$ cat src/rtl/riscv_wbarb.sv
// Writeback arbiter: merges pipeline writeback with buffered long-latency
// results onto the single register-file write port.
module riscv_wbarb #(
  parameter int unsigned XLEN         = 64,
  parameter int unsigned DEPTH        = 2,
  parameter int unsigned STARVE_LIMIT = 4
) (
  input  logic            i_riscv_wbarb_clk,
  input  logic            i_riscv_wbarb_rst,
  input  logic            i_riscv_wbarb_pipe_regwrite,
  input  logic [4:0]      i_riscv_wbarb_pipe_rdaddr,
  input  logic [XLEN-1:0] i_riscv_wbarb_pipe_rddata,
  input  logic            i_riscv_wbarb_llu_valid,
  input  logic [4:0]      i_riscv_wbarb_llu_rdaddr,
  input  logic [XLEN-1:0] i_riscv_wbarb_llu_rddata,
  output logic            o_riscv_wbarb_llu_ready,
  output logic            o_riscv_wbarb_regwrite,
  output logic [4:0]      o_riscv_wbarb_rdaddr,
  output logic [XLEN-1:0] o_riscv_wbarb_rddata,
  output logic [31:0]     o_riscv_wbarb_pending,
  output logic            o_riscv_wbarb_stall
);

  localparam int unsigned AW = $clog2(DEPTH);
  localparam int unsigned CW = $clog2(STARVE_LIMIT + 1);

  logic [AW:0]      wr_ptr_q, wr_ptr_d, rd_ptr_q, rd_ptr_d;
  logic [4:0]       fifo_rd_q   [DEPTH];
  logic [4:0]       fifo_rd_d   [DEPTH];
  logic [XLEN-1:0]  fifo_data_q [DEPTH];
  logic [XLEN-1:0]  fifo_data_d [DEPTH];
  logic [CW-1:0]    starve_q, starve_d;
  logic             regwrite_q, regwrite_d;
  logic [4:0]       rdaddr_q, rdaddr_d;
  logic [XLEN-1:0]  rddata_q, rddata_d;

  logic             empty, full, pipe_occ, pop, bypass, push;
  logic [AW:0]      count;
  logic [AW-1:0]    idx;
  logic [31:0]      pending;

  assign empty    = (wr_ptr_q == rd_ptr_q);
  assign full     = (wr_ptr_q[AW] != rd_ptr_q[AW]) &&
                    (wr_ptr_q[AW-1:0] == rd_ptr_q[AW-1:0]);
  assign count    = wr_ptr_q - rd_ptr_q;
  assign pipe_occ = i_riscv_wbarb_pipe_regwrite && (i_riscv_wbarb_pipe_rdaddr != '0);
  assign pop      = !pipe_occ && !empty;
  // Bypass only when nothing is buffered, so FIFO order is never violated.
  assign bypass   = !pipe_occ && empty && i_riscv_wbarb_llu_valid &&
                    (i_riscv_wbarb_llu_rdaddr != '0);
  assign push     = i_riscv_wbarb_llu_valid && !full &&
                    (i_riscv_wbarb_llu_rdaddr != '0) && !bypass;

  always_comb begin
    pending = '0;
    idx     = '0;
    for (int unsigned k = 0; k < DEPTH; k++) begin
      idx = rd_ptr_q[AW-1:0] + AW'(k);
      if (k < 32'(count)) pending[fifo_rd_q[idx]] = 1'b1;
    end
    pending[0] = 1'b0;
  end

  always_comb begin
    regwrite_d  = 1'b0;
    rdaddr_d    = rdaddr_q;
    rddata_d    = rddata_q;
    fifo_rd_d   = fifo_rd_q;
    fifo_data_d = fifo_data_q;
    wr_ptr_d    = wr_ptr_q;
    rd_ptr_d    = rd_ptr_q;
    starve_d    = starve_q;

    if (pipe_occ) begin
      regwrite_d = 1'b1;
      rdaddr_d   = i_riscv_wbarb_pipe_rdaddr;
      rddata_d   = i_riscv_wbarb_pipe_rddata;
    end else if (pop) begin
      regwrite_d = 1'b1;
      rdaddr_d   = fifo_rd_q[rd_ptr_q[AW-1:0]];
      rddata_d   = fifo_data_q[rd_ptr_q[AW-1:0]];
      rd_ptr_d   = rd_ptr_q + 1'b1;
    end else if (bypass) begin
      regwrite_d = 1'b1;
      rdaddr_d   = i_riscv_wbarb_llu_rdaddr;
      rddata_d   = i_riscv_wbarb_llu_rddata;
    end

    if (push) begin
      fifo_rd_d[wr_ptr_q[AW-1:0]]   = i_riscv_wbarb_llu_rdaddr;
      fifo_data_d[wr_ptr_q[AW-1:0]] = i_riscv_wbarb_llu_rddata;
      wr_ptr_d = wr_ptr_q + 1'b1;
    end

    if (empty || pop) starve_d = '0;
    else if (pipe_occ && (starve_q != CW'(STARVE_LIMIT))) starve_d = starve_q + 1'b1;
  end

  always_ff @(posedge i_riscv_wbarb_clk or posedge i_riscv_wbarb_rst) begin
    if (i_riscv_wbarb_rst) begin
      wr_ptr_q   <= '0;
      rd_ptr_q   <= '0;
      starve_q   <= '0;
      regwrite_q <= 1'b0;
      rdaddr_q   <= '0;
      rddata_q   <= '0;
      for (int unsigned k = 0; k < DEPTH; k++) begin
        fifo_rd_q[k]   <= '0;
        fifo_data_q[k] <= '0;
      end
    end else begin
      wr_ptr_q    <= wr_ptr_d;
      rd_ptr_q    <= rd_ptr_d;
      starve_q    <= starve_d;
      regwrite_q  <= regwrite_d;
      rdaddr_q    <= rdaddr_d;
      rddata_q    <= rddata_d;
      fifo_rd_q   <= fifo_rd_d;
      fifo_data_q <= fifo_data_d;
    end
  end

  assign o_riscv_wbarb_llu_ready = !full;
  assign o_riscv_wbarb_regwrite  = regwrite_q;
  assign o_riscv_wbarb_rdaddr    = rdaddr_q;
  assign o_riscv_wbarb_rddata    = rddata_q;
  assign o_riscv_wbarb_pending   = pending;
  assign o_riscv_wbarb_stall     = (starve_q == CW'(STARVE_LIMIT));

endmodule

$ cat config.mk
export PLATFORM = asap7
export DESIGN_NAME = riscv_wbarb
export DESIGN_NICKNAME = d
export VERILOG_FILES = /design/src/rtl/riscv_wbarb.sv
export SDC_FILE = /design/constraint.sdc
export NUM_CORES = 1
export LEC_CHECK = 0
export ABC_AREA = 1
export BUFFER_PORTS_ARGS = -buffer_cell BUFx2_ASAP7_75t_R
export CELL_PAD_IN_SITES_DETAIL_PLACEMENT = 1
export CELL_PAD_IN_SITES_GLOBAL_PLACEMENT = 1
export CORE_MARGIN = 1
export CORE_UTILIZATION = 48
export CORNER = TC
export CTS_BUF_LIST = BUFx8_ASAP7_75t_R
export DETAILED_ROUTE_END_ITERATION = 6
export PLACE_DENSITY = 0.85
export SYNTH_ARGS = -nofsm -noshare
export SYNTH_HDL_FRONTEND = slang
export SYNTH_SLANG_ARGS = --single-unit
$ cat constraint.sdc
# times in ps, capacitances in fF
create_clock -name i_riscv_wbarb_clk -period 1023 [get_ports i_riscv_wbarb_clk]
set_input_delay 204.6 -clock i_riscv_wbarb_clk [delete_from_list [all_inputs] [get_ports i_riscv_wbarb_clk]]
set_output_delay 204.6 -clock i_riscv_wbarb_clk [all_outputs]
set_load 1 [all_outputs]
After elaboration in Yosys (flattened, before gate mapping) --
Cells that the tools add are included.
Storage, ports and cells: flip-flop bits (word level) 215, latch bits 0, RAM bits 0, ROM bits 0, bits of input ports 142, output and inout port bits 104, memories kept 0
Operators by class: add/subtract/negate cells 5, multipliers 0, divide/modulo/power cells 0, order comparisons 10, equality and inequality tests 5, shifts and indexed selects 0, muxes and demuxes 32, bitwise operators 5, reductions and logical operators 23
Operators with widths (count):
- 64-bit 2-to-1 mux | 7
- 128-bit bitwise mux | 1
- 64-bit demux with 1-bit select | 1
- 32-bit 2-to-1 mux | 2
- 5-bit 2-to-1 mux | 10
- 32-bit bitwise OR | 1
- 1-bit logical AND | 13
- 5-bit by 6-bit < comparator with 1-bit output (second input constant) | 2
- 10-bit bitwise mux | 1
- 1-bit demux with 5-bit select | 2
- 5-bit by 1-bit >= comparator with 1-bit output (second input constant) | 2
- 5-bit nonzero test | 2
- 2-bit >= comparator (second input constant) | 3
- 3-bit 2-to-1 mux | 2
- 1-bit inverter with 2-bit output | 3
- 5-bit demux with 1-bit select | 1
- 1-bit 2-to-1 mux | 5
- 2-bit by 1-bit adder with 2-bit output (second input constant) | 2
- 1-bit zero test | 4
- 1-bit by 2-bit < comparator with 1-bit output (first input constant) | 2
- 3-bit by 1-bit adder with 3-bit output (second input constant) | 1
- 3-bit == test (second input constant) | 1
- 3-bit inequality test (second input constant) | 1
- 3-bit nonzero test | 1
- 10 further kinds | 10

Logic depth before layout (Yosys ltp) --
Gate-level depths: netlist of run 1.
depth after elaboration 11, depth in mapped cells 11

Least setup slack after synthesis of run 1 --
OpenSTA, ideal clock, no wires.
kind register to output, start point register wr_ptr_q[1], end point output o_riscv_wbarb_pending[10], data arrival time 250.6 ps, required time 818.4 ps, path slack 567.8 ps, cell stages (with the launch flop) 7, path buffers 1, cells stage by stage DFFASRHQNx1 -> XNOR2x2 -> NAND2x1 -> INVx1 -> OR3x1 -> BUFx2 -> OAI22x1
On the way: longest elaborated chain between the ends 5, elaborated cells between the ends (all ways) 6, classes of those cells add/sub: 1; order compare: 2; mux: 2; bitwise: 1
RTL lines:
- start, declared | line 27 | logic [AW:0] wr_ptr_q, wr_ptr_d, rd_ptr_q, rd_ptr_d;
- start signal, assigned | line 112 | wr_ptr_q <= wr_ptr_d;
- 2-bit subtractor (*) | line 45 | assign count = wr_ptr_q - rd_ptr_q;
- 1-bit by 2-bit < comparator with 1-bit output | line 59 | if (k < 32'(count)) pending[fifo_rd_q[idx]] = 1'b1;
- 32-bit 2-to-1 mux | line 59
- 32-bit bitwise OR (no source line)
- 32-bit 2-to-1 mux (*) | line 59
- end, declared | line 20 | output logic [31:0] o_riscv_wbarb_pending,
Mark *: on every way between the ends. The rest lies on a longest branch, timed or not.

Final worst setup path of run 1 --
start point register rd_ptr_q[0], end point output o_riscv_wbarb_pending[31]
On the way: longest elaborated chain between the ends 11, elaborated cells between the ends (all ways) 25, classes of those cells add/sub: 2; order compare: 6; mux: 12; bitwise: 3; reduce/logical: 2
RTL lines:
- start, declared | line 27
- start signal, assigned | line 113 | rd_ptr_q <= rd_ptr_d;
- 1-bit adder or 1-bit inverter with 2-bit output (tied branches) | line 58, 59
- 1-bit inverter with 2-bit output (implied by the code) or 5-bit 2-to-1 mux (tied branches) | line 59
- 5-bit 2-to-1 mux (implied by the code) (2 in series) | line 59
- 5-bit 2-to-1 mux (implied by the code), or another cell as far along | line 59
- 5-bit by 6-bit < comparator with 1-bit output (implied by the code), or another cell as far along | line 59
- 1-bit logical AND (implied by the code) or 1-bit 2-to-1 mux (tied branches) | line 59
- 1-bit 2-to-1 mux (implied by the code) or 1-bit demux with 5-bit select (tied branches) | line 59
- 1-bit demux with 5-bit select or 32-bit 2-to-1 mux (tied branches) | line 59
- 32-bit bitwise OR (no source line)
- 32-bit 2-to-1 mux (*) | line 59
Mark *: on every way between the ends. The rest lies on a longest branch, timed or not. The select of a mux whose other input is x is not followed.

==> insert_results.sql, run 1 <==
INSERT INTO impl_metrics (metric_group, metric, value, unit) VALUES
('timing', 'timing.final.max_slew_violations', '114', ''),
('setup_path', 'worstPathCellList', 'BUFx6f -> XNOR2x1 -> NAND2x1 -> INVx1 -> OR3x1 -> OAI22x1 -> BUFx2', ''),
('logic_synthesis', 'count_of_warnings_emitted_by_yosys', '1', ''),
('floorplanning', 'die-height', '22.9', 'um'),
('setup_path', 'critPathBufInv', '3', ''),
('pwr', 'power_density', '7290', 'mW/mm^2'),
('detailed_routing', 'wl_m3', '2490', 'um'),
('setup_path', 'cp.required', '818', 'ps'),
('clock_tree', 'post-cts-setup-buffer-count', '0', ''),
('timing', 'fin_crit', '657', 'ps'),
('timing', 'grt_setup_unrepaired', 'no', ''),
('logic_synthesis', 'yosys.area.top_type_share', '38.9', '%'),
('setup_path', 'criticalPathCategory', 'flip-flop to output pin', ''),
('detailed_routing', 'dr_total_vias', '15200', ''),
('floorplanning', 'core_area', '433', 'sq um'),
('timing', 'worst_slack', '366', 'ps'),
('clock_tree', 'cts_buffers', '28', ''),
('clock_tree', 'clockRootBuffer', 'BUFx8', ''),
('detailed_routing', 'drt.antenna.violating_nets', '0', ''),
('detailed_routing', 'm4_length', '411', 'um'),
('clock_tree', 'clock_tree_from_tritoncts', 'done', ''),
('logic_synthesis', 'post_synth_most_frequent_cells', 'INVx1 (230), DFFASRHQNx1 (215), OAI21x1 (177)', ''),
('grt', 'grt_start_max_net_pins', '124', ''),
('pwr', 'ir_worst_vdd', '4110', 'uV'),
('pwr', 'leakagePower', '148', 'nW'),
('timing', 'final_hold_viol_count', '0', ''),
('logic_synthesis', 'library_cell_with_the_largest_summed_area_after_synthesis', 'DFFASRHQNx1', ''),
('setup_path', 'cell_type_group_with_the_largest_total_delay_on_the_critical_path', 'buffers and inverters', ''),
('logic_synthesis', 'synth-seq-area-share', '38.9', '%'),
('final_layout', 'layout-drive-gt1-share', '16.6', '%'),
('setup_path', 'timing.critical_path.slowest_stage_cell', 'OR3x1', ''),
('place', 'placed_cell_area', '234', 'sq um'),
('timing', 'post-route-period-util', '64.3', '%'),
('grt', 'grt.overflow.total', '0', ''),
('grt', 'first_pass_grt_wire_length', '7690', 'um'),
('timing', 'max_freq', '1.52', 'GHz'),
('logic_synthesis', 'synth.top_cells.by_area', 'DFFASRHQNx1 (39%), NAND3x1 (11%), OAI21x1 (9.9%), AOI22x1 (7.4%), NAND2x1 (7.0%)', ''),
('flow_run', 'cap_viol_max_count', '0', ''),
('detailed_routing', 'wl', '4840', 'um'),
('logic_synthesis', 'synth.cell_area', '210', 'sq um'),
('pwr', 'report.power.total', '1.76', 'mW'),
('clock_tree', 'worst_path_clk_slew', '16', 'ps'),
('detailed_routing', 'm2Wirelength', '1740', 'um'),
('detailed_routing', 'post_detailed_route_wirelength_per_cell', '2.34', 'um'),
('detailed_routing', 'dr.pass1.iters', '4', ''),
('logic_synthesis', 'synth_cell_type_count', '27', ''),
('detailed_routing', 'drt_first_iter_violations', '270', ''),
('grt', 'grt_util_all_layers', '11.0', '%'),
('clock_tree', 'cts.repair.resized', '0', ''),
('clock_tree', 'ctsHtreeMaxLevel', '1', ''),
('setup_path', 'critical_path.max_stage_delay', '66', 'ps'),
('run_status', 'violations', 'slew limit', ''),
('logic_synthesis', 'synth_async_sr_flop_share', '100', '%'),
('timing', 'skew', '6.94', 'ps'),
('run_status', 'outcome', 'complete, but fails checks', ''),
('setup_path', 'worst-endpoint-arrival', '453', 'ps'),
('min_path', 'holdCritPathClass', 'flip-flop to flip-flop', ''),
('timing', 'setup_viol', '0', ''),
('clock_tree', 'clock_latency', '84', 'ps'),
('logic_synthesis', 'post_synth.cell_area_avg', '0.139', 'sq um'),
('logic_synthesis', 'ys_seq_elements', '215', ''),
('place', 'placement.io_buffers', '244', ''),
('logic_synthesis', 'synthMostInstantiatedCell', 'INVx1', ''),
('place', 'place_ws', '431', 'ps'),
('clock_tree', 'cts.sink_count', '215', ''),
('logic_synthesis', 'synthesis.instances', '1510', ''),
('logic_synthesis', 'postSynth.topFlopCell', 'DFFASRHQNx1', ''),
('grt', 'number_of_global_route_vias_before_repair', '15000', ''),
('place', 'dp.final_hpwl', '3180', 'um'),
('floorplanning', 'initial_utilization', '48.4', '%'),
('setup_path', 'cp-start-kind', 'flip-flop', '');
==> area by class of cell <==
cell class              instances  area (sq um)  area share (%)
clock buffers                  35          6.12            2.54
clock inverters                16         0.787           0.326
inverters                     230          10.1            4.21
multi-input cells             940           109            45.0
flip-flops and latches        215          81.5            33.8
well taps                     154          4.49            1.86
tie cells                     216          9.45            3.92
repair buffers                264          20.2            8.39
==> cells in the final DEF (no fill, tap or decap), types with 3 or more instances in the layout <==
cell type,instances
AO21x1,66
AOI21x1,70
AOI22x1,107
BUFx2,244
BUFx3,8
BUFx6f,12
BUFx8,35
DFFASRHQNx1,215
INVx1,240
INVx2,3
INVx4,3
NAND2x1,168
NAND3x1,138
NOR2x1,144
OAI21x1,177
OAI22x1,32
OR3x1,18
TIEHIx1,215
XOR2x2,6
==> state kept, by name, indices dropped and copies added (netlist names) <==
register / count
o_riscv_wbarb_rdaddr: 5
wr_ptr_q: 2
fifo_data_q: 128
o_riscv_wbarb_regwrite: 1
starve_q: 3
rd_ptr_q: 2
fifo_rd_q: 10
o_riscv_wbarb_rddata: 64
==> report_power, final <==
part	internal, mW	switching (mW)
Clock	0.118	0.0940
Sequential	0.420	0.0556
Combinational	0.347	0.724
Total	0.885	0.874
==> routing by layer <==
| metal | up-vias | GRT usage [%] | part of all wire (%) |
|---|---|---|---|
| M1 | 5504 | - | - |
| M2 | 8730 | 24.6 | 36 |
| M3 | 798 | 23.6 | 51 |
| M4 | 182 | 2.51 | 8.5 |
| M5 | 0 | 3.05 | 4.2 |
| M6 | 0 | 0 | 0 |
| M7 | - | 0 | 0 |
==> cell families after synthesis <==
| group | after synthesis | synth area share (%) |
|---|---|---|
| buffers and inverters | 353 | 9.26 |
| other | 2 | 0.0417 |
| AO/OA/AOI/OAI | 455 | 26.3 |
| XOR/XNOR | 9 | 0.696 |
| flip-flops | 215 | 38.9 |
| AND/OR/NAND/NOR | 476 | 24.8 |
==> path summary, 6_finish.rpt <==
| path | start | end | slack, ps | cells after the start |
|---|---|---|---|---|
| min in group asynchronous | i_riscv_wbarb_rst | o_riscv_wbarb_rddata[59]$_DFFE_PP0P_ | 131 | 2 |
| max | rd_ptr_q[0]$_DFFE_PP0P_ | o_riscv_wbarb_pending[31] | 366 | 7 |
| min | fifo_data_q[122]$_DFFE_PP0P_ | fifo_data_q[122]$_DFFE_PP0P_ | 66 | 3 |
| min reg2reg | fifo_data_q[122]$_DFFE_PP0P_ | fifo_data_q[122]$_DFFE_PP0P_ | 66 | 3 |
| max in group asynchronous | i_riscv_wbarb_rst | fifo_data_q[127]$_DFFE_PP0P_ | 697 | 3 |
| max reg2reg | rd_ptr_q[0]$_DFFE_PP0P_ | o_riscv_wbarb_rddata[51]$_DFFE_PP0P_ | 476 | 8 |
==> worst reg2reg max path, stage delays in order, from the launching register on <==
cell,delay [ps]
DFFASRHQNx1,63
BUFx6f,72
XNOR2x1,55
NAND2x1,34
NOR2x2,22
BUFx3,82
BUFx6f,97
AOI22x1,85
AOI21x1,19
==> through the flow <==
stage	std cells	hold WS, ps	utilization, %
after floorplan	1724	64.5	-
after global placement	2019	65.9	54.1
after detailed placement	2019	66.3	54.1
after CTS	2070	66.4	55.7
after global routing	2070	68.7	55.7
final	2070	65.8	55.7
No activity file was read; power rests on OpenSTA's default activity.
==> run 2, diff against run 1 <==
==> config.mk (replaced) <==
export PLATFORM = asap7
export DESIGN_NAME = riscv_wbarb
export DESIGN_NICKNAME = d
export VERILOG_FILES = /design/src/rtl/riscv_wbarb.sv
export SDC_FILE = /design/constraint.sdc
export NUM_CORES = 1
export LEC_CHECK = 0
export ABC_AREA = 0
export BUFFER_PORTS_ARGS = -buffer_cell BUFx2_ASAP7_75t_R
export CELL_PAD_IN_SITES_DETAIL_PLACEMENT = 1
export CELL_PAD_IN_SITES_GLOBAL_PLACEMENT = 1
export CORE_MARGIN = 1
export CORE_UTILIZATION = 42
export CORNER = TC
export CTS_BUF_LIST = BUFx8_ASAP7_75t_R
export DETAILED_ROUTE_END_ITERATION = 6
export PLACE_DENSITY = 0.8
export SYNTH_ARGS = -nofsm -noshare
export SYNTH_HDL_FRONTEND = slang
export SYNTH_SLANG_ARGS = --single-unit
==> constraint.sdc (replaced) <==
# times in ps, capacitances in fF
create_clock -name i_riscv_wbarb_clk -period 590 [get_ports i_riscv_wbarb_clk]
set_input_delay 118 -clock i_riscv_wbarb_clk [delete_from_list [all_inputs] [get_ports i_riscv_wbarb_clk]]
set_output_delay 118 -clock i_riscv_wbarb_clk [all_outputs]
set_load 1 [all_outputs]
==> run 2 against run 1 <==
Net effect:
- the run still ends with slew limit unresolved
- synthesized area down 16%
- sequential share of layout area up 5.6 points
- core utilization down 5.4 points
- critical path depth unchanged
- design area down 14%
- non-clock buffer count down 2
- clock skew down 2.2 ps
- critical endpoint is now o_riscv_wbarb_pending[15]
==> insert_results.sql, run 2 <==
INSERT INTO impl_metrics (metric_group, metric, value, unit) VALUES
('clock_tree', 'cts_buffers', '27', ''),
('clock_tree', 'clockRootBuffer', 'BUFx8', ''),
('final_layout', 'diodes', '0', ''),
('logic_synthesis', 'synthesized_area_fraction_occupied_by_ao_oa_aoi_and_oai_cells', '26.4', '%'),
('clock_tree', 'clock_latency', '83', 'ps'),
('grt', 'grt_util_all_layers', '10.8', '%'),
('clock_tree', 'max-clock-path-buffers', '3', ''),
('detailed_routing', 'vias_per_cell', '7.59', ''),
('logic_synthesis', 'synth-xor-area-share', '0.657', '%'),
('pwr', 'p_switching', '965', 'uW'),
('final_layout', 'flow.area_growth_from_synthesis', '18.2', '%'),
('timing', 'final_hold_viol_count', '0', ''),
('pwr', 'cell_internal_pwr', '1.58', 'mW'),
('final_layout', 'layout.nets', '1742', ''),
('timing', 'post-route-period-util', '88.6', '%'),
('detailed_routing', 'm2Wirelength', '1740', 'um'),
('place', 'placement.io_buffers', '244', ''),
('logic_synthesis', 'synthMostInstantiatedCell', 'DFFASRHQNx1', ''),
('detailed_routing', 'wl', '4570', 'um'),
('logic_synthesis', 'synthesis.instances', '1196', ''),
('logic_synthesis', 'post_synthesis_adder_cell_area_fraction', '0', '%'),
('clock_tree', 'cts_hold_repair.buffers', '0', ''),
('floorplanning', 'top_level_ports', '246', ''),
('detailed_routing', 'dr_total_vias', '13400', ''),
('min_path', 'holdCritPathClass', 'primary input to asynchronous set/reset pin', ''),
('pwr', 'leakagePower', '140', 'nW'),
('logic_synthesis', 'synth.cell_area', '175', 'sq um'),
('grt', 'number_of_global_route_vias_before_repair', '12600', ''),
('setup_path', 'worstPathCellList', 'BUFx3 -> XNOR2x1 -> AND2x2 -> OR2x2 -> NOR2x1 -> AO22x1 -> BUFx2', ''),
('setup_path', 'cp-end-kind', 'output pin', ''),
('grt', 'grt.overflow.total', '0', ''),
('floorplanning', 'initial_utilization', '42.5', '%'),
('final_layout', 'layout-drive-gt1-share', '40.8', '%'),
('timing', 'skew', '4.79', 'ps'),
('detailed_routing', 'm4_length', '476', 'um'),
('pwr', 'clock_power_share', '13.2', '%'),
('final_layout', 'largest_register_ffs', '128', ''),
('timing', 'max_freq', '1.91', 'GHz'),
('detailed_routing', 'drt_first_iter_violations', '281', ''),
('timing', 'slew_headroom', '-8.40', '%'),
('logic_synthesis', 'yosys.area.top_type_share', '46.5', '%'),
('logic_synthesis', 'post_synth_most_frequent_cells', 'DFFASRHQNx1 (215), NAND2x1 (145), OA21x2 (145)', ''),
('setup_path', 'cp.required', '472', 'ps'),
('timing', 'grt_setup_unrepaired', 'no', ''),
('detailed_routing', 'wl_m3', '2210', 'um'),
('logic_synthesis', 'synth-seq-area-share', '46.5', '%'),
('setup_path', 'criticalPathCategory', 'flip-flop to output pin', ''),
('logic_synthesis', 'count_of_warnings_emitted_by_yosys', '1', ''),
('flow_run', 'cap_viol_max_count', '0', ''),
('pwr', 'share_comb_of_total_power', '51.7', '%'),
('floorplanning', 'core_area', '412', 'sq um'),
('setup_path', 'rr_startpoint', 'rd_ptr_q[0]$_DFFE_PP0P_', ''),
('timing', 'slew_at_the_pin_with_the_worst_max_slew_slack', '347', 'ps'),
('detailed_routing', 'dr.pass1.iters', '4', ''),
('place', 'gp_routability_congestion', '0.575', ''),
('floorplanning', 'design.die.area', '503', 'sq um'),
('clock_tree', 'clock_tree_from_tritoncts', 'done', ''),
('detailed_routing', 'maxUsedRoutingLayer', 'M5', ''),
('grt', 'grt_start_max_net_pins', '99', ''),
('logic_synthesis', 'synth_async_sr_flop_share', '100', '%'),
('final_layout', 'most_frequent_standard_cell_in_the_layout_excluding_fill_and_tap_cells', 'BUFx2', ''),
('clock_tree', 'worst_path_clk_slew', '15', 'ps'),
('clock_tree', 'post-cts-setup-buffer-count', '0', ''),
('floorplanning', 'die-height', '22.4', 'um'),
('logic_synthesis', 'synth_comb_area_leader', 'compound AO/OA/AOI/OAI gates', ''),
('setup_path', 'worst-endpoint-arrival', '405', 'ps'),
('detailed_routing', 'post_detailed_route_wirelength_per_cell', '2.59', 'um'),
('detailed_routing', 'drc_errors', '0', ''),
('logic_synthesis', 'post_synth.cell_area_avg', '0.147', 'sq um'),
('logic_synthesis', 'synth_cell_type_count', '30', ''),
('run_status', 'outcome', 'complete, but fails checks', ''),
('logic_synthesis', 'synth.top_cells.by_area', 'DFFASRHQNx1 (47%), OA21x2 (8.4%), NAND2x1 (7.2%), OA22x2 (5.3%), AOI21x1 (4.8%)', ''),
('logic_synthesis', 'postSynth.topFlopCell', 'DFFASRHQNx1', ''),
('pwr', 'power_density', '12300', 'mW/mm^2'),
('timing', 'timing.final.max_slew_violations', '28', ''),
('logic_synthesis', 'post_synth_and_or_nand_nor_area_fraction', '20.0', '%'),
('timing', 'fin_crit', '523', 'ps'),
('final_layout', 'final_core_util', '50.2', '%'),
('pwr', 'switching_share', '37.9', '%'),
('clock_tree', 'ctsHtreeMaxLevel', '1', ''),
('clock_tree', 'cts.sink_count', '215', ''),
('pwr', 'ir_worst_vdd', '4210', 'uV'),
('floorplanning', 'dieWidth', '22.4', 'um'),
('setup_path', 'ff2ff_path_depth', '6', ''),
('setup_path', 'timing.critical_path.slowest_stage_cell', 'DFFASRHQNx1', ''),
('final_layout', 'largest-register', 'fifo_data_q', ''),
('final_layout', 'most_used_cells_in_the_layout_excluding_fill_and_tap_cells', 'BUFx2 (244), DFFASRHQNx1 (215), TIEHIx1 (215)', ''),
('grt', 'first_pass_grt_wire_length', '7030', 'um'),
('logic_synthesis', 'ys_seq_elements', '215', ''),
('setup_path', 'cp-start-kind', 'flip-flop', ''),
('detailed_routing', 'drt.antenna.violating_nets', '0', ''),
('timing', 'tns', '0', 'ps'),
('place', 'dp.final_hpwl', '2980', 'um'),
('clock_tree', 'cts.repair.resized', '0', ''),
('setup_path', 'critical_path.startpoint', 'rd_ptr_q[0]$_DFFE_PP0P_', ''),
('run_status', 'violations', 'slew limit', ''),
('setup_path', 'critical_path.max_stage_delay', '71', 'ps'),
('setup_path', 'largest_fanout_on_the_critical_path', '34', ''),
('logic_synthesis', 'library_cell_with_the_largest_summed_area_after_synthesis', 'DFFASRHQNx1', ''),
('timing', 'setup_viol', '0', ''),
('floorplanning', 'placementRows', '75', ''),
('pwr', 'p_seq_share', '35.1', '%');
## run 2: cell count changes after synthesis, moves of 86 or more
cell,before,now
OA21x2,2,145
AND3x1,2,88
INVx1,230,76
NAND3x1,138,0
AOI22x1,107,0
NOR2x1,144,5
OAI21x1,177,4
## run 2: layout make-up
type                            count  area (sq um)
Multi-Input combinational cell    802          82.4
Sequential cell                   215          81.5
Tap cell                          150          4.37
Clock buffer                       31          5.42
Clock inverter                     15         0.671
Inverter                           76          3.43
Timing Repair Buffer              262          19.8
Fill cell                        2828           205
Tie cell                          216          9.45
## run 2: metrics by stage
stage          power [mW]  area [sq um]  hold WS (ps)  instances  worst slack [ps]
2_1_floorplan        1.98           185          54.8       1410               185
3_3_place_gp         2.20           201          58.4       1721               140
3_5_place_dp         2.22           201          58.6       1721               136
4_1_cts              2.55           207          56.9       1767              63.1
5_1_grt              2.64           207          54.1       1767              52.4
6_report             2.55           207          58.2       1767              67.2
## run 2: cells by family (layout without fill, tap and decap cells)
group / Yosys count / count (layout)
AND/OR/NAND/NOR: 398 / 398
AO/OA/AOI/OAI: 397 / 397
flip-flops: 215 / 215
buffers and inverters: 177 / 384
XOR/XNOR: 7 / 7
other: 2 / 216
## run 2: metal layers
metal	vias to the layer above	GRT usage [%]
M3	828	21.7
M4	164	3.36
M5	0	2.34
M1	4753	-
M7	-	0
M6	0	0
M2	7665	25.3
## run 2: power by group through the flow
stage,Clock (mW),Sequential (mW),Combinational [mW]
floorplan,0,0.888,1.09
global placement,0,0.899,1.30
global route,0.358,0.907,1.38
detailed placement,0,0.904,1.31
finish,0.337,0.894,1.32
CTS,0.342,0.895,1.32
## run 2: worst max-delay path: cells and delay by family (launching register included)
family          cells  cell delay [ps]
simple gates        3               89
compound gates      1               41
flops               1               71
buf+inv             2               76
xor+xnor            1               43
## run 2: path summary, 6_finish.rpt
kind,slack (ps),endpoint
max,67,o_riscv_wbarb_pending[15]
min,58,o_riscv_wbarb_rddata[38]$_DFFE_PP0P_
max reg2reg,103,fifo_data_q[52]$_DFFE_PP0P_
min reg2reg,61,o_riscv_wbarb_rdaddr[1]$_DFFE_PP0P_
max in group asynchronous,379,fifo_data_q[11]$_DFFE_PP0P_
min in group i_riscv_wbarb_clk,61,fifo_data_q[3]$_DFFE_PP0P_
==> run 3, diff against run 2 <==
==> config.mk (replaced) <==
export PLATFORM = asap7
export DESIGN_NAME = riscv_wbarb
export DESIGN_NICKNAME = d
export VERILOG_FILES = /design/src/rtl/riscv_wbarb.sv
export SDC_FILE = /design/constraint.sdc
export NUM_CORES = 1
export LEC_CHECK = 0
export ABC_AREA = 1
export BUFFER_PORTS_ARGS = -buffer_cell BUFx2_ASAP7_75t_R
export CELL_PAD_IN_SITES_DETAIL_PLACEMENT = 1
export CELL_PAD_IN_SITES_GLOBAL_PLACEMENT = 1
export CORE_MARGIN = 1
export CORE_UTILIZATION = 51
export CORNER = TC
export CTS_BUF_LIST = BUFx8_ASAP7_75t_R
export DETAILED_ROUTE_END_ITERATION = 6
export PLACE_DENSITY = 0.89
export SYNTH_ARGS = -nofsm -noshare
export SYNTH_HDL_FRONTEND = slang
export SYNTH_SLANG_ARGS = --single-unit
==> constraint.sdc (replaced) <==
# times in ps, capacitances in fF
create_clock -name i_riscv_wbarb_clk -period 620 [get_ports i_riscv_wbarb_clk]
set_input_delay 124 -clock i_riscv_wbarb_clk [delete_from_list [all_inputs] [get_ports i_riscv_wbarb_clk]]
set_output_delay 124 -clock i_riscv_wbarb_clk [all_outputs]
set_load 1 [all_outputs]
==> run 3 against run 2 <==
Net effect:
- the run now ends clean
- via count grew 14%
- non-clock buffer count grew 4
- combinational power grew 35%
- sequential power shrank 12%
- first-iteration DRC count grew 5.0%
- wire length grew 6.7%
- critical path type unchanged
- critical endpoint is now o_riscv_wbarb_pending[14]
- largest power group unchanged
- highest routed layer unchanged
==> insert_results.sql, run 3 (synthesized netlist as in run 1, its figures left out) <==
INSERT INTO impl_metrics (metric_group, metric, value, unit) VALUES
('run_status', 'outcome', 'complete, no violations', ''),
('floorplanning', 'top_level_ports', '246', ''),
('floorplanning', 'placementRows', '74', ''),
('place', 'place_ws', '160', 'ps'),
('floorplanning', 'die-height', '22.3', 'um'),
('detailed_routing', 'vias_per_cell', '7.39', ''),
('setup_path', 'worstPathCellList', 'BUFx6f -> NAND2x1 -> OAI21x1 -> INVx1 -> OR3x1 -> OAI22x1 -> BUFx2', ''),
('clock_tree', 'clock_latency', '85', 'ps'),
('clock_tree', 'cts_hold_repair.buffers', '0', ''),
('timing', 'setup_viol', '0', ''),
('setup_path', 'cp-end-kind', 'output pin', ''),
('flow_run', 'cap_viol_max_count', '0', ''),
('timing', 'finalHoldWorstSlack', '53.9', 'ps'),
('pwr', 'report.power.total', '2.93', 'mW'),
('grt', 'number_of_global_route_vias_before_repair', '14600', ''),
('clock_tree', 'cts.repair.resized', '0', ''),
('detailed_routing', 'drt.antenna.violating_nets', '0', ''),
('setup_path', 'cp.required', '496', 'ps'),
('detailed_routing', 'wl', '4870', 'um'),
('final_layout', 'layout.nets', '2039', ''),
('clock_tree', 'clockRootBuffer', 'BUFx8', ''),
('setup_path', 'rr_startpoint', 'wr_ptr_q[0]$_DFFE_PP0P_', ''),
('clock_tree', 'clock_tree_from_tritoncts', 'done', ''),
('setup_path', 'criticalPathCategory', 'flip-flop to output pin', ''),
('grt', 'first_pass_grt_wire_length', '7750', 'um'),
('pwr', 'leakagePower', '150', 'nW'),
('timing', 'worst_slack', '78.9', 'ps'),
('timing', 'timing.final.max_slew_violations', '0', ''),
('setup_path', 'worstReg2RegEnd', 'fifo_data_q[4]$_DFFE_PP0P_', ''),
('clock_tree', 'worst_path_clk_slew', '15', 'ps'),
('detailed_routing', 'drt_first_iter_violations', '295', ''),
('grt', 'grt_util_all_layers', '11.8', '%'),
('timing', 'max_freq', '1.85', 'GHz'),
('grt', 'grt.overflow.total', '0', ''),
('timing', 'slew_at_the_pin_with_the_worst_max_slew_slack', '290', 'ps'),
('detailed_routing', 'dr.pass1.iters', '4', ''),
('setup_path', 'worst-endpoint-arrival', '417', 'ps'),
('pwr', 'ir_worst_vdd', '6990', 'uV'),
('final_layout', 'largest-register', 'fifo_data_q', ''),
('setup_path', 'cp-start-kind', 'flip-flop', ''),
('detailed_routing', 'dr_total_vias', '15300', ''),
('clock_tree', 'cts.sink_count', '215', ''),
('final_layout', 'largest_register_ffs', '128', ''),
('setup_path', 'critPathBufInv', '3', ''),
('clock_tree', 'max-clock-path-buffers', '3', ''),
('timing', 'final_hold_viol_count', '0', ''),
('floorplanning', 'design.die.area', '496', 'sq um'),
('setup_path', 'setup.worst_path.end', 'o_riscv_wbarb_pending[14]', ''),
('floorplanning', 'core_area', '404', 'sq um'),
('floorplanning', 'initial_utilization', '51.9', '%'),
('final_layout', 'flow.area_growth_from_synthesis', '15.7', '%'),
('timing', 'tns', '0', 'ps'),
('grt', 'grt_start_max_net_pins', '96', ''),
('final_layout', 'diodes', '0', ''),
('detailed_routing', 'drc_errors', '0', ''),
('setup_path', 'largest_fanout_on_the_critical_path', '69', ''),
('timing', 'slew_headroom', '9.30', '%'),
('final_layout', 'most_frequent_standard_cell_in_the_layout_excluding_fill_and_tap_cells', 'BUFx2', ''),
('setup_path', 'timing.critical_path.slowest_stage_cell', 'DFFASRHQNx1', ''),
('final_layout', 'most_used_cells_in_the_layout_excluding_fill_and_tap_cells', 'BUFx2 (244), INVx1 (237), DFFASRHQNx1 (215), TIEHIx1 (215), OAI21x1 (177)', ''),
('detailed_routing', 'post_detailed_route_wirelength_per_cell', '2.36', 'um'),
('setup_path', 'worstSetupPathDepth', '7', ''),
('timing', 'skew', '5.89', 'ps'),
('setup_path', 'critical_path.startpoint', 'rd_ptr_q[0]$_DFFE_PP0P_', ''),
('pwr', 'power_density', '12100', 'mW/mm^2'),
('setup_path', 'cell_type_group_with_the_largest_total_delay_on_the_critical_path', 'buffers and inverters', ''),
('place', 'dp.final_hpwl', '3210', 'um'),
('min_path', 'holdCritPathClass', 'primary input to asynchronous set/reset pin', ''),
('final_layout', 'layout-drive-gt1-share', '16.8', '%'),
('clock_tree', 'cts_buffers', '28', ''),
('timing', 'post-route-period-util', '87.3', '%'),
('clock_tree', 'post-cts-setup-buffer-count', '0', ''),
('clock_tree', 'ctsHtreeMaxLevel', '1', ''),
('floorplanning', 'dieWidth', '22.3', 'um'),
('place', 'placement.io_buffers', '244', ''),
('timing', 'grt_setup_unrepaired', 'no', ''),
('timing', 'fin_crit', '541', 'ps'),
('setup_path', 'critical_path.max_stage_delay', '79', 'ps'),
('setup_path', 'ff2ff_path_depth', '5', ''),
('place', 'gp_routability_congestion', '0.552', ''),
('setup_path', 'timing.reg2reg.setup_slack', '195', 'ps');
-- run 3: area by class of cell --
cell class | count | area (sq um)
Fill cell | 2970 | 161
Clock buffer | 38 | 6.65
Clock inverter | 12 | 0.598
Timing Repair Buffer | 266 | 21.1
Sequential cell | 215 | 81.5
Inverter | 230 | 10.2
Tie cell | 216 | 9.45
Tap cell | 148 | 4.32
Multi-Input combinational cell | 940 | 109
-- run 3: worst min-delay path by stage --
| stage | start | endpoint | slack (ps) | cells after the start |
|---|---|---|---|---|
| 2_1_floorplan | fifo_data_q[100]$_DFFE_PP0P_ | fifo_data_q[100]$_DFFE_PP0P_ | 65 | 3 |
| 3_3_place_gp | fifo_data_q[69]$_DFFE_PP0P_ | fifo_data_q[69]$_DFFE_PP0P_ | 66 | 3 |
| 3_5_place_dp | fifo_data_q[109]$_DFFE_PP0P_ | fifo_data_q[109]$_DFFE_PP0P_ | 66 | 3 |
| 4_1_cts | i_riscv_wbarb_pipe_rddata[5] | o_riscv_wbarb_rddata[5]$_DFFE_PP0P_ | 55 | 3 |
| 5_1_grt | i_riscv_wbarb_rst | o_riscv_wbarb_rddata[59]$_DFFE_PP0P_ | 51 | 2 |
| 6_report | i_riscv_wbarb_rst | o_riscv_wbarb_rddata[61]$_DFFE_PP0P_ | 54 | 2 |
-- run 3: metrics by stage --
stage               area (sq um)  std cells  util, %
floorplan                    219       1724        -
global route                 242       2065     60.1
global placement             235       2015     58.3
detailed placement           235       2015     58.3
CTS                          242       2065     60.1
finish                       242       2065     60.1
-- run 3: power breakdown --
part | switching (mW) | internal [mW]
logic | 1.20 | 0.583
clock network | 0.154 | 0.210
registers | 0.0923 | 0.692
total | 1.44 | 1.49
-- run 3: per-layer routing --
| metal | wire length (um) | part of all wire [%] | global-route usage (%) |
|---|---|---|---|
| M7 | 0 | 0 | 0 |
| M2 | 1740 | 36 | 26.3 |
| M6 | 0 | 0 | 0 |
| M4 | 448 | 9.2 | 2.88 |
| M5 | 188 | 3.9 | 2.86 |
| M3 | 2500 | 51 | 25.2 |
